**config.mk**
```make
export PLATFORM = asap7
export DESIGN_NAME = seg_scan_6digit
export DESIGN_NICKNAME = d
export VERILOG_FILES = /design/src/rtl/seg_scan_6digit.sv
export SDC_FILE = /design/constraint.sdc
export NUM_CORES = 1
export LEC_CHECK = 0
export ABC_CLOCK_PERIOD_IN_PS = 270
export BUFFER_PORTS_ARGS = -buffer_cell BUFx2_ASAP7_75t_R
export CAP_MARGIN = 20
export CORE_MARGIN = 1.5
export CORE_UTILIZATION = 50
export CORNER = BC
export CTS_CLUSTER_SIZE = 30
export DETAILED_ROUTE_END_ITERATION = 16
export PLACE_DENSITY_LB_ADDON = 0.05
export SLEW_MARGIN = 20
export SYNTH_ARGS = -nofsm -noshare
export SYNTH_HDL_FRONTEND = slang
export SYNTH_SLANG_ARGS = --single-unit
```
**constraint.sdc**
```tcl
# times in ps, capacitances in fF
create_clock -name clk_1k -period 270 [get_ports clk_1k]
set_input_delay 54 -clock clk_1k [delete_from_list [all_inputs] [get_ports clk_1k]]
set_output_delay 54 -clock clk_1k [all_outputs]
set_load 5 [all_outputs]
```
**src/rtl/seg_scan_6digit.sv**
```systemverilog
// Six-digit multiplexed 7-segment scanner.
// Walks the six BCD digits one at a time, decodes each to segments, lights
// the colon dots while the timer runs (blinking on each second tick) and
// flashes the whole display while the timer rings. All outputs are registered,
// so the driven digit lags the internal scan index by one cycle.
module seg_scan_6digit #(
    parameter int DIGIT_HOLD     = 1,
    parameter bit COM_ACTIVE_LOW = 1'b1,
    parameter bit LZ_BLANK       = 1'b1
) (
    input  logic       clk_1k,
    input  logic       rst,
    input  logic       tick_1hz,
    input  logic [1:0] timer_state,
    input  logic [3:0] h_tens,
    input  logic [3:0] h_ones,
    input  logic [3:0] m_tens,
    input  logic [3:0] m_ones,
    input  logic [3:0] s_tens,
    input  logic [3:0] s_ones,
    output logic [7:0] seg,
    output logic [5:0] com,
    output logic [2:0] scan_idx
);

    localparam logic [1:0] ST_RUNNING = 2'b10;
    localparam logic [1:0] ST_RINGING = 2'b11;
    localparam logic [7:0] HOLD_LAST  = 8'(DIGIT_HOLD - 1);
    localparam logic [5:0] COM_IDLE   = COM_ACTIVE_LOW ? 6'b111111 : 6'b000000;

    logic [2:0] idx_q,      idx_d;
    logic [7:0] hold_q,     hold_d;
    logic       colon_q,    colon_d;
    logic       blink_q,    blink_d;
    logic [7:0] seg_q,      seg_d;
    logic [5:0] com_q,      com_d;
    logic [2:0] scan_idx_q, scan_idx_d;

    logic [3:0] digit;
    logic [5:0] sel;

    // BCD to {g,f,e,d,c,b,a}; anything outside 0..9 shows a dash.
    function automatic logic [6:0] bcd_to_seg(input logic [3:0] v);
        case (v)
            4'd0:    bcd_to_seg = 7'h3F;
            4'd1:    bcd_to_seg = 7'h06;
            4'd2:    bcd_to_seg = 7'h5B;
            4'd3:    bcd_to_seg = 7'h4F;
            4'd4:    bcd_to_seg = 7'h66;
            4'd5:    bcd_to_seg = 7'h6D;
            4'd6:    bcd_to_seg = 7'h7D;
            4'd7:    bcd_to_seg = 7'h07;
            4'd8:    bcd_to_seg = 7'h7F;
            4'd9:    bcd_to_seg = 7'h6F;
            default: bcd_to_seg = 7'h40;
        endcase
    endfunction

    // Scan counter: hold each digit DIGIT_HOLD cycles, then step 0..5 and wrap.
    always_comb begin
        hold_d = hold_q + 8'd1;
        idx_d  = idx_q;
        if (hold_q == HOLD_LAST) begin
            hold_d = 8'd0;
            idx_d  = (idx_q == 3'd5) ? 3'd0 : idx_q + 3'd1;
        end
    end

    // Colon and flash phases; the state sampled this cycle decides what a tick does.
    always_comb begin
        colon_d = 1'b1;
        blink_d = 1'b0;
        if (timer_state == ST_RUNNING) begin
            colon_d = tick_1hz ? ~colon_q : colon_q;
        end
        if (timer_state == ST_RINGING) begin
            blink_d = tick_1hz ? ~blink_q : blink_q;
        end
    end

    // Next segment/common pattern for the digit the scan index points at now.
    always_comb begin
        case (idx_q)
            3'd0:    digit = h_tens;
            3'd1:    digit = h_ones;
            3'd2:    digit = m_tens;
            3'd3:    digit = m_ones;
            3'd4:    digit = s_tens;
            3'd5:    digit = s_ones;
            default: digit = 4'd0;
        endcase

        sel        = 6'b000001 << idx_q;
        com_d      = COM_ACTIVE_LOW ? ~sel : sel;
        scan_idx_d = idx_q;

        seg_d = {1'b0, bcd_to_seg(digit)};
        if (colon_q && (idx_q == 3'd1 || idx_q == 3'd3)) begin
            seg_d[7] = 1'b1;
        end
        if (LZ_BLANK && idx_q == 3'd0 && h_tens == 4'd0) begin
            seg_d = 8'h00;
        end
        if (blink_q) begin
            seg_d = 8'h00;
        end
    end

    // State and output registers; reset wins over everything, including tick_1hz.
    always_ff @(posedge clk_1k) begin
        if (rst) begin
            idx_q      <= 3'd0;
            hold_q     <= 8'd0;
            colon_q    <= 1'b1;
            blink_q    <= 1'b0;
            seg_q      <= 8'h00;
            com_q      <= COM_IDLE;
            scan_idx_q <= 3'd0;
        end else begin
            idx_q      <= idx_d;
            hold_q     <= hold_d;
            colon_q    <= colon_d;
            blink_q    <= blink_d;
            seg_q      <= seg_d;
            com_q      <= com_d;
            scan_idx_q <= scan_idx_d;
        end
    end

    assign seg      = seg_q;
    assign com      = com_q;
    assign scan_idx = scan_idx_q;

endmodule
```
**asap7_excerpts/config.mk**
```make
# Excerpt of asap7/config.mk
# A value set with ?= is a default, which the design's own settings replace.
export DONT_USE_CELLS          = *x1p*_ASAP7* *xp*_ASAP7*
export DONT_USE_CELLS          += SDF* ICG*
export MIN_ROUTING_LAYER       ?= M2
export MIN_CLK_ROUTING_LAYER   ?= M4
export MAX_ROUTING_LAYER       ?= M7
```
**asap7_excerpts/tech.lef**
```lef
# Excerpt of asap7/lef/asap7_tech_1x_201209.lef
LAYER M2
  TYPE ROUTING ;
  DIRECTION HORIZONTAL ;
  WIDTH 0.018 ;
  PITCH 0.045 0.036 ;
END M2
LAYER M3
  TYPE ROUTING ;
  DIRECTION VERTICAL ;
  PITCH 0.036 ;
  WIDTH 0.018 ;
END M3
LAYER M4
  TYPE ROUTING ;
  DIRECTION HORIZONTAL ;
  PITCH 0.048 ;
  WIDTH 0.024 ;
END M4
LAYER M5
  TYPE ROUTING ;
  DIRECTION VERTICAL ;
  PITCH 0.048 ;
  WIDTH 0.024 ;
END M5
LAYER M6
  TYPE ROUTING ;
  DIRECTION HORIZONTAL ;
  PITCH 0.064 ;
  WIDTH 0.032 ;
END M6
LAYER M7
  TYPE ROUTING ;
  DIRECTION VERTICAL ;
  PITCH 0.064 ;
  WIDTH 0.032 ;
  TYPE ROUTING ;
  DIRECTION VERTICAL ;
END M7
# Excerpt of asap7/lef/asap7sc7p5t_28_R_1x_220121a.lef
SITE asap7sc7p5t
  CLASS CORE ;
  SIZE 0.054 BY 0.270 ;
END asap7sc7p5t
```
**asap7_excerpts/setRC.tcl**
```tcl
# Excerpt of asap7/setRC.tcl
# Resistance in kohm and capacitance in fF, per um of wire. Final timing uses extracted values instead.
set_layer_rc -layer M2 -resistance 4.62311E-02 -capacitance 1.84542E-01
set_layer_rc -layer M3 -resistance 3.63251E-02 -capacitance 1.53955E-01
set_layer_rc -layer M4 -resistance 2.03083E-02 -capacitance 1.89434E-01
set_layer_rc -layer M5 -resistance 1.93005E-02 -capacitance 1.71593E-01
set_layer_rc -layer M6 -resistance 1.18619E-02 -capacitance 1.76146E-01
set_layer_rc -layer M7 -resistance 1.25311E-02 -capacitance 1.47030E-01
set_wire_rc -signal -resistance 3.23151E-02 -capacitance 1.73323E-01
set_wire_rc -clock -resistance 5.13971E-02 -capacitance 1.44549E-01
```
**asap7_excerpts/cells.lib**
```liberty
/* Parts of the Liberty data used for synthesis and timing (excerpt, values as in the source). It
   holds, for a selection of cell families, the type with the most instances after synthesis (run
   1). It also covers part of the worst setup path after layout (run 1). Delay tables are given for
   some arcs of that path, cut to the rows and columns near its slews and loads. Where several
   tables fit an arc's edges, the slowest sets its delay; tables that set no delay on this path are
   left out. Further tables are examples, with their first few index points only. All files have the
   units and conditions of the first. Other cells, attributes and tables are omitted. */
/* asap7/lib/NLDM/asap7sc7p5t_AO_RVT_FF_nldm_211120.lib.gz */
library (asap7sc7p5t_AO_RVT_FF_nldm_211120) {
  delay_model : table_lookup;
  capacitive_load_unit (1,ff);
  leakage_power_unit : "1pW";
  time_unit : "1ps";
  voltage_unit : "1V";
  input_threshold_pct_fall : 50;
  input_threshold_pct_rise : 50;
  nom_temperature : 0;
  nom_voltage : 0.77;
  output_threshold_pct_fall : 50;
  output_threshold_pct_rise : 50;
  slew_lower_threshold_pct_fall : 10;
  slew_lower_threshold_pct_rise : 10;
  slew_upper_threshold_pct_fall : 90;
  slew_upper_threshold_pct_rise : 90;
  operating_conditions (PVT_0P77V_0C) {
    process : 1;
    temperature : 0;
    voltage : 0.77;
  }
  lu_table_template (delay_template_7x7_x1) {
    variable_1 : input_net_transition;
    variable_2 : total_output_net_capacitance;
  }
  cell (AO221x2_ASAP7_75t_R) {
    area : 0.16038;
    pin (Y) {
      direction : output;
      function : "(A1 * A2) + (B1 * B2) + (C)";
      timing () {
        related_pin : "A2";
        timing_sense : positive_unate;
        timing_type : combinational;
        when : "(A1 * B1 * !B2 * !C)";
        cell_fall (delay_template_7x7_x1) {
          index_1 ("5, 10");
          index_2 ("1.44, 2.88");
          values ( \
            "25.6747, 28.6255", \
            "26.7148, 29.6767" \
          );
        }
      }
    }
    pin (A1) {
      direction : input;
      capacitance : 0.523944;
      rise_capacitance : 0.516695;
      fall_capacitance : 0.523944;
    }
    pin (A2) {
      direction : input;
      capacitance : 0.489429;
      rise_capacitance : 0.487333;
      fall_capacitance : 0.489429;
    }
    pin (B1) {
      direction : input;
      capacitance : 0.570629;
      rise_capacitance : 0.570541;
      fall_capacitance : 0.570629;
    }
    pin (B2) {
      direction : input;
      capacitance : 0.537131;
      rise_capacitance : 0.537131;
      fall_capacitance : 0.532441;
    }
    pin (C) {
      direction : input;
      capacitance : 0.533998;
      rise_capacitance : 0.526702;
      fall_capacitance : 0.533998;
    }
  }
}
/* asap7/lib/NLDM/asap7sc7p5t_INVBUF_RVT_FF_nldm_220122.lib.gz */
library (asap7sc7p5t_INVBUF_RVT_FF_nldm_211120) {
  cell (INVx1_ASAP7_75t_R) {
    area : 0.04374;
    leakage_power () {
      value : 32.6162;
    }
    pin (Y) {
      direction : output;
      function : "!A";
    }
    pin (A) {
      direction : input;
      capacitance : 0.683716;
      rise_capacitance : 0.683678;
      fall_capacitance : 0.683716;
    }
  }
}
/* asap7/lib/NLDM/asap7sc7p5t_OA_RVT_FF_nldm_211120.lib.gz */
library (asap7sc7p5t_OA_RVT_FF_nldm_211120) {
  lu_table_template (delay_template_7x7_x1) {
    variable_1 : input_net_transition;
    variable_2 : total_output_net_capacitance;
  }
  cell (OA21x2_ASAP7_75t_R) {
    area : 0.10206;
    leakage_power () {
      value : 118.393;
    }
    pin (Y) {
      direction : output;
      function : "(A1 * B) + (A2 * B)";
    }
    pin (A1) {
      direction : input;
      capacitance : 0.618357;
      rise_capacitance : 0.61012;
      fall_capacitance : 0.618357;
    }
    pin (A2) {
      direction : input;
      capacitance : 0.64849;
      rise_capacitance : 0.64849;
      fall_capacitance : 0.648421;
    }
    pin (B) {
      direction : input;
      capacitance : 0.636321;
      rise_capacitance : 0.636321;
      fall_capacitance : 0.629252;
    }
  }
  cell (OAI21x1_ASAP7_75t_R) {
    area : 0.11664;
    pin (Y) {
      direction : output;
      function : "(!A1 * !A2) + (!B)";
      timing () {
        related_pin : "A2";
        timing_sense : negative_unate;
        timing_type : combinational;
        cell_rise (delay_template_7x7_x1) {
          index_1 ("10, 20");
          index_2 ("0.72, 1.44");
          values ( \
            "8.79694, 10.7015", \
            "10.6223, 12.7978" \
          );
        }
      }
    }
    pin (A1) {
      direction : input;
      capacitance : 1.23921;
      rise_capacitance : 1.23921;
      fall_capacitance : 1.22492;
    }
    pin (A2) {
      direction : input;
      capacitance : 1.07892;
      rise_capacitance : 1.07761;
      fall_capacitance : 1.07892;
    }
    pin (B) {
      direction : input;
      capacitance : 1.37889;
      rise_capacitance : 1.37827;
      fall_capacitance : 1.37889;
    }
  }
}
/* asap7/lib/NLDM/asap7sc7p5t_SIMPLE_RVT_FF_nldm_211120.lib.gz */
library (asap7sc7p5t_SIMPLE_RVT_FF_nldm_250407) {
  lu_table_template (delay_template_7x7) {
    variable_1 : input_net_transition;
    variable_2 : total_output_net_capacitance;
  }
  cell (AND2x2_ASAP7_75t_R) {
    area : 0.08748;
    pin (Y) {
      direction : output;
      function : "(A * B)";
      timing () {
        related_pin : "A";
        timing_sense : positive_unate;
        timing_type : combinational;
        cell_fall (delay_template_7x7) {
          index_1 ("20, 40, 80");
          index_2 ("1.44, 2.88, 5.76");
          values ( \
            "19.8157, 22.0731, 25.917", \
            "25.0816, 27.4386, 31.3662", \
            "32.54, 35.0937, 39.1746" \
          );
        }
      }
    }
    pin (A) {
      direction : input;
      capacitance : 0.565527;
      rise_capacitance : 0.565527;
      fall_capacitance : 0.554236;
    }
    pin (B) {
      direction : input;
      capacitance : 0.577011;
      rise_capacitance : 0.576139;
      fall_capacitance : 0.577011;
    }
  }
  cell (AND3x1_ASAP7_75t_R) {
    area : 0.08748;
    cell_leakage_power : 64.4823;
    leakage_power () {
      value : 64.4823;
    }
    pin (Y) {
      direction : output;
      function : "(A * B * C)";
    }
    pin (A) {
      direction : input;
      capacitance : 0.653322;
      rise_capacitance : 0.652422;
      fall_capacitance : 0.653322;
    }
    pin (B) {
      direction : input;
      capacitance : 0.612447;
      rise_capacitance : 0.612447;
      fall_capacitance : 0.601276;
    }
    pin (C) {
      direction : input;
      capacitance : 0.645417;
      rise_capacitance : 0.645417;
      fall_capacitance : 0.633478;
    }
  }
  cell (OR2x4_ASAP7_75t_R) {
    area : 0.11664;
    pin (Y) {
      direction : output;
      function : "(A) + (B)";
      timing () {
        related_pin : "B";
        timing_sense : positive_unate;
        timing_type : combinational;
        cell_fall (delay_template_7x7) {
          index_1 ("10, 20, 40");
          index_2 ("2.88, 5.76, 11.52");
          values ( \
            "24.4025, 27.2738, 31.9349", \
            "27.5498, 30.4125, 35.087", \
            "33.5254, 36.3902, 41.0484" \
          );
        }
      }
    }
    pin (A) {
      direction : input;
      capacitance : 0.573016;
      rise_capacitance : 0.560784;
      fall_capacitance : 0.573016;
    }
    pin (B) {
      direction : input;
      capacitance : 0.571923;
      rise_capacitance : 0.571923;
      fall_capacitance : 0.571348;
    }
  }
}
/* asap7/lib/NLDM/asap7sc7p5t_SEQ_RVT_FF_nldm_220123.lib */
library (asap7sc7p5t_SEQ_RVT_FF_nldm_220123) {
  lu_table_template (delay_template_7x7) {
    variable_1 : input_net_transition;
    variable_2 : total_output_net_capacitance;
  }
  power_lut_template (passive_power_template_7x1) {
    variable_1 : input_transition_time;
  }
  cell (DFFHQNx1_ASAP7_75t_R) {
    area : 0.2916;
    leakage_power () {
      value : 150.698;
    }
    pin (QN) {
      direction : output;
      function : "IQN";
      timing () {
        related_pin : "CLK";
        timing_sense : non_unate;
        timing_type : rising_edge;
        cell_rise (delay_template_7x7) {
          index_1 ("20, 40");
          index_2 ("11.52, 23.04, 46.08");
          values ( \
            "71.7458, 102.15, 162.447", \
            "75.4545, 105.863, 166.15" \
          );
        }
      }
    }
    pin (CLK) {
      direction : input;
      capacitance : 0.52201;
      rise_capacitance : 0.517449;
      fall_capacitance : 0.52201;
      internal_power () {
        when : "(!D * !QN)";
        fall_power (passive_power_template_7x1) {
          index_1 ("5, 10, 20");
          values ( \
            "0.729938, 0.724046, 0.718802" \
          );
        }
      }
    }
    pin (D) {
      direction : input;
      capacitance : 0.62135;
      rise_capacitance : 0.62135;
      fall_capacitance : 0.619256;
    }
    ff (IQN,IQNN) {
      clocked_on : "CLK";
      next_state : "!D";
    }
  }
}
```
The excerpt's cells in the synthesized netlist (run 1)
Instances and area: DFFHQNx1 (number 30, total area 8.748 um2); INVx1 (number 23, total area 1.006 um2); AND3x1 (number 19, total area 1.662 um2); AND2x2 (number 16, total area 1.400 um2); OA21x2 (number 12, total area 1.225 um2); OAI21x1 (number 4, total area 0.467 um2); AO221x2 (number 2, total area 0.321 um2); OR2x4 (number 1, total area 0.117 um2); other types (24) (number 65, total area 6.751 um2); all cells (number 172, total area 21.695 um2).

Slew, load and delay along the final worst setup path (run 1)
Extracted parasitics: loads include the wires, and delays are computed at the effective capacitance, not at the whole load.

Path kind: register to register. Launch clock arrival: 36.6 ps.

Arc by arc: DFFHQNx1 (pins CLK to QN, edges rise to rise, input wire delay 0.0 ps, input transition 22.3 ps, fanout 15, load capacitance 13.10 fF, arc delay 75.3 ps); INVx3 (pins A to Y, edges rise to fall, input wire delay 2.9 ps, input transition 88.0 ps, fanout 13, load capacitance 9.39 fF, arc delay 24.8 ps); AND2x2 (pins A to Y, edges fall to fall, input wire delay 1.2 ps, input transition 36.7 ps, fanout 1, load capacitance 0.58 fF, arc delay 22.8 ps); AO221x2 (pins A2 to Y, edges fall to fall, input wire delay 0.0 ps, input transition 6.2 ps, fanout 2, load capacitance 2.09 fF, arc delay 27.1 ps); OR2x4 (pins B to Y, edges fall to fall, input wire delay 0.3 ps, input transition 12.2 ps, fanout 4, load capacitance 3.39 fF, arc delay 25.5 ps); AND2x2 (pins B to Y, edges fall to fall, input wire delay 0.2 ps, input transition 11.4 ps, fanout 3, load capacitance 2.66 fF, arc delay 17.8 ps); OAI21x1 (pins A2 to Y, edges fall to rise, input wire delay 0.2 ps, input transition 10.5 ps, fanout 1, load capacitance 0.50 fF, arc delay 8.3 ps); OA211x2 (pins B to Y, edges rise to rise, input wire delay 0.0 ps, input transition 11.7 ps, fanout 1, load capacitance 0.74 fF, arc delay 20.0 ps).

Arrival time: 263.1 ps. Required time: 299.4 ps. Path slack: 36.3 ps.

==> flow_summary.ini, run 1 <==
[outcome]
status = finished, final reports clean

[worst_setup_path]
critPathKind = reg -> reg
cp_common_cell = AND2x2
worstPathArrival_ps = 263
crit_family = flip-flops
crit_required_ps = 299
end_kind = register
cpPeakStageDelay_ps = 75
startpoint_type = register
slowest_stage = DFFHQNx1
crit_chain = INVx3 -> AND2x2 -> AO221x2 -> OR2x4 -> AND2x2 -> OAI21x1 -> OA211x2
cp_max_fo = 15
critPathBufInv = 1

[placed_design]
post-dp-hpwl_um = 345
port_buffers = 45
place_inst = 259
placed_cell_area_um2 = 25.8
gp_congestion = 0.522

[drt]
m2Wirelength_um = 165
drt_iter0_drc = 14
drt_first_pass_iters = 3
wl_per_cell_um = 1.55
wl_m4_um = 56
postRouteAntennaNets = 0
vias = 1581
wl_m3_um = 175
drc = 0
routed_via_density = 5.92
wl_um = 415

[yosys]
ys_types = 32
yosysWarnings = 1
yosysTopAreaCell = DFFHQNx1
seq_area_frac_synth_pct = 40.3
synth_seq_cells = 30
synth_area_per_cell_um2 = 0.126
synth.top_cell.area_share_pct = 40.3
netlist_instances = 172
syn_area_um2 = 21.7
syn-num-nets = 201
synth.area.top_cells = DFFHQNx1 40%, AND3x1 7.7%, AND2x2 6.5%

[die]
dieArea_um2 = 91.9
fp.dieH_um = 9.59
die_width_um = 9.59
fp-row-count = 23
fp.coreArea_um2 = 40.6
start_util_pct = 53.5
ios = 46

[timing]
min_period_ps = 234
timing.fmax_mhz = 4280
hold_violations = 0
final.setup.tns_ps = 0
relSlewSlack_pct = 72.5
final_max_slew_viol_count = 0
fin_crit_sh_pct = 86.6
setup_violations = 0
grt_setup_unrepaired = false
fin_worst_skew_ps = 3.56
worst_slew_pin_slew_ps = 88.0

[global_routing]
grt_max_degree = 16
overflow = 0
grt_pass1_vias = 1518
grt_pass1_wl_um = 679
grt_util_all_layers_pct = 5.90

[cts]
clockRootBuffer = BUFx2
numCtsBuffers = 5
clk_pin_slew_ps = 23
holdBufCountCts = 0
clk_latency_ps = 37
cts_buffer_depth = 2
cts_tree = built
ctsResizeCount = 0
clock-sinks = 30
cts_setup_buffers = 0
htree_levels = 2

[finish]
layout_common_cells = 50 x BUFx2, 30 x DFFHQNx1, 23 x INVx1
final_common_cell = BUFx2
layout-drive-gt1-share_pct = 45.2
antenna_cells = 0
stdcell_area_um2 = 26.4
fin_nets = 249
syn2layout_area_growth_pct = 21.7
fin_cells = 267
utilization_pct = 65.1

[worst_hold_path]
hp-class = in -> reg

[power_and_ir_drop]
power_leakage_nw = 16.4
power_density_nw_per_um2 = 15100
irDropWorstVdd_uv = 4310

[job]
maxCapViolations = 0
## path summary, 6_finish.rpt
path / startpoint / end / slack [ps] / cells past startpoint
worst max-delay path: idx_q[1] / seg[3] / 36 / 7
worst min-delay path: timer_state[0] / blink_q / 25 / 2
worst max register to register: idx_q[1] / seg[3] / 36 / 7
worst min register to register: colon_q / seg[7] / 45 / 2
## final cells by class
type	count	area (um2)
clock buffer	6	0.481
tap	46	1.34
timing repair buffer	47	3.46
fill	238	14.2
sequential	30	8.75
inverter	25	1.14
multi-input combinational	111	11.1
clock inverter	2	0.146
## layer usage
metal | share of wire (%) | vias up | global-route usage (%)
M6 | 0 | 0 | 0
M2 | 40 | 789 | 12.4
M7 | 0 | - | 0
M4 | 13 | 23 | 4.17
M1 | - | 666 | -
M3 | 42 | 101 | 10.4
M5 | 4.1 | 2 | 2.21
## power by group
part	leakage, nW	total, mW	internal (mW)	switching [mW]
registers	4.64	0.186	0.180	0.00579
clock network	0.402	0.0992	0.0377	0.0614
logic	11.3	0.113	0.0552	0.0576
## synth_stat cells, drive strengths merged
cell,count
DFFHQN,30
INV,25
AND3,19
AND2,17
OA21,12
AO21,11
NOR2,9
NAND2,8
OR3,8
BUF,6
OAI21,4
OR4,4
XNOR2,4
AND4,3
AO221,3
OA211,2
OR2,2
XOR2,2
AND5,1
AO22,1
AOI21,1
## stage by stage
stage	setup slack, ps	power [mW]	hold slack [ps]
global route	30.0	0.411	23.0
detailed placement	35.2	0.306	44.8
CTS	38.6	0.401	24.3
floorplan	66.3	0.286	42.0
global placement	37.2	0.305	43.8
finish	36.3	0.398	25.3
## state kept, by name, indices dropped and copies added, names as in the netlist
signal and cells:
blink_q 1, colon_q 1, com 6, hold_q 8
idx_q 3, scan_idx 3, seg 8
## logic make-up (layout without fill, tap and decap cells)
logic type | count (synthesis) | in the layout | share of synthesized area [%]
simple gates | 71 | 71 | 30.0
compound gates | 34 | 34 | 16.7
buf+inv | 31 | 80 | 8.53
flops | 30 | 30 | 40.3
xor+xnor | 6 | 6 | 4.50
Note: power is estimated with default switching activity, not from simulation.
==> inputs of run 2 (changes only) <==
- CORE_UTILIZATION: 50 -> 53
==> run 2 against run 1 <==
- clock power up 71%
- non-clock buffer count is 1 higher
- clock skew fell by 0.20 ps
- cell area up 2.3%
- count of clock-buffer cells in the layout up 2
- largest power group unchanged
- sequential cell count is the same
- worst hold slack better by 0.11 ps
- sequential share of layout area is 0.75 points lower
- combinational power about the same
==> flow_summary.ini, run 2 (synthesized netlist as in run 1, its figures left out) <==
[worst_setup_path]
startpoint_type = register
regToRegEndpoint = seg[0]
cp_max_fo = 9
crit_required_ps = 299
rr_worst_depth = 7
critPathKind = reg -> reg
end_kind = register
regToRegSetupSlack_ps = 48
worstPathArrival_ps = 251
reg2reg_from = idx_q[2]

[die]
fp-row-count = 23
dieArea_um2 = 88.3
fp.dieH_um = 9.40
start_util_pct = 54.8
die_width_um = 9.40
fp.coreArea_um2 = 39.6
ios = 46

[global_routing]
grt_util_all_layers_pct = 6.00
overflow = 0
grt_max_degree = 14
grt_pass1_vias = 1499
grt_pass1_wl_um = 682

[timing]
min_period_ps = 222
final.setup.tns_ps = 0
grt_setup_unrepaired = false
worst_slew_pin_slew_ps = 54.3
fin_worst_skew_ps = 3.37
setup_violations = 0
hold_violations = 0
relSlewSlack_pct = 83.0
timing.fmax_mhz = 4510
setup_ws_ps = 48.2
final_max_slew_viol_count = 0
fin_crit_sh_pct = 82.1

[finish]
num-fill-cells = 234
syn2layout_area_growth_pct = 24.5
layout_common_cells = 50 x BUFx2, 30 x DFFHQNx1, 23 x INVx1
utilization_pct = 68.3
antenna_cells = 0
layout-drive-gt1-share_pct = 45.5
final_common_cell = BUFx2
fin_nets = 250
stdcell_area_um2 = 27.0

[worst_hold_path]
holdPathEnd = blink_q
hp-start = timer_state[0]
min_path_cells = 2
hp-class = in -> reg

[power_and_ir_drop]
p_seq_share_pct = 39.4
p_switching_mw = 0.126
combinationalPowerShare_pct = 24.4
power_density_nw_per_um2 = 17400
irDropWorstVdd_uv = 6260
power_leakage_nw = 17.1
pwr-share-clk_pct = 36.2
p_int_mw = 0.344
switching_share_pct = 26.8

[cts]
numCtsBuffers = 5
htree_levels = 2
clk_latency_ps = 37
clock-sinks = 30
holdBufCountCts = 0
cts_tree = built
clockRootBuffer = BUFx2
cts_buffer_depth = 2
ctsResizeCount = 0
cts_setup_buffers = 0
clk_pin_slew_ps = 23

[drt]
postRouteAntennaNets = 0
m2Wirelength_um = 154
drt_first_pass_iters = 2
drc = 0
wl_per_cell_um = 1.55
wl_m3_um = 181
wl_m4_um = 55
wl_um = 416
routed_via_density = 5.95
drt_iter0_drc = 20
vias = 1595

[placed_design]
port_buffers = 45
pre_cts_slack_ps = 47.9
gp_congestion = 0.505
post-dp-hpwl_um = 340
placed_cell_area_um2 = 25.9

[outcome]
status = finished, final reports clean

[job]
maxCapViolations = 0
## run 2: worst max-delay path by stage
stage / startpoint / endpoint / slack [ps]
floorplan: idx_q[2] / seg[0] / 66
global placement: idx_q[2] / seg[3] / 51
detailed placement: idx_q[2] / seg[0] / 48
CTS: idx_q[2] / seg[0] / 50
global route: idx_q[2] / seg[0] / 43
finish: idx_q[2] / seg[0] / 48
## run 2: metrics by stage
step | hold slack (ps) | std cells | power, mW
detailed placement | 43.6 | 260 | 0.307
floorplan | 42.0 | 172 | 0.286
global placement | 44.2 | 260 | 0.306
CTS | 24.2 | 268 | 0.472
finish | 25.4 | 268 | 0.469
global route | 22.5 | 268 | 0.481
## run 2: layout make-up
type	instances	area (um2)	share of cell area, %
Sequential cell	30	8.75	32.4
Inverter	25	1.14	4.21
Clock buffer	8	1.15	4.26
Multi-Input combinational cell	111	11.1	41.1
Timing Repair Buffer	48	3.54	13.1
Tap cell	46	1.34	4.96
## run 2: layer usage
metal,vias to the layer above,GRT usage [%],part of all wire (%)
M6,0,0,0
M7,-,0,0
M1,668,-,-
M4,27,4.12,13
M5,0,2.59,5.8
M3,106,10.8,44
M2,794,12.1,37
## run 2: power groups by stage
stage	clock (mW)	combinational (mW)	sequential, mW
2_1_floorplan	0	0.0945	0.191
3_3_place_gp	0	0.114	0.192
3_5_place_dp	0	0.115	0.192
4_1_cts	0.172	0.115	0.185
5_1_grt	0.177	0.119	0.185
6_report	0.170	0.114	0.185
## run 2: critical path, stage by stage, from the launching register on
cell      delay (ps)
DFFHQNx1          58
INVx1             29
AND3x1            17
AO221x1           21
AO221x2           40
NOR2x2            14
OA21x2            17
OA21x2            15
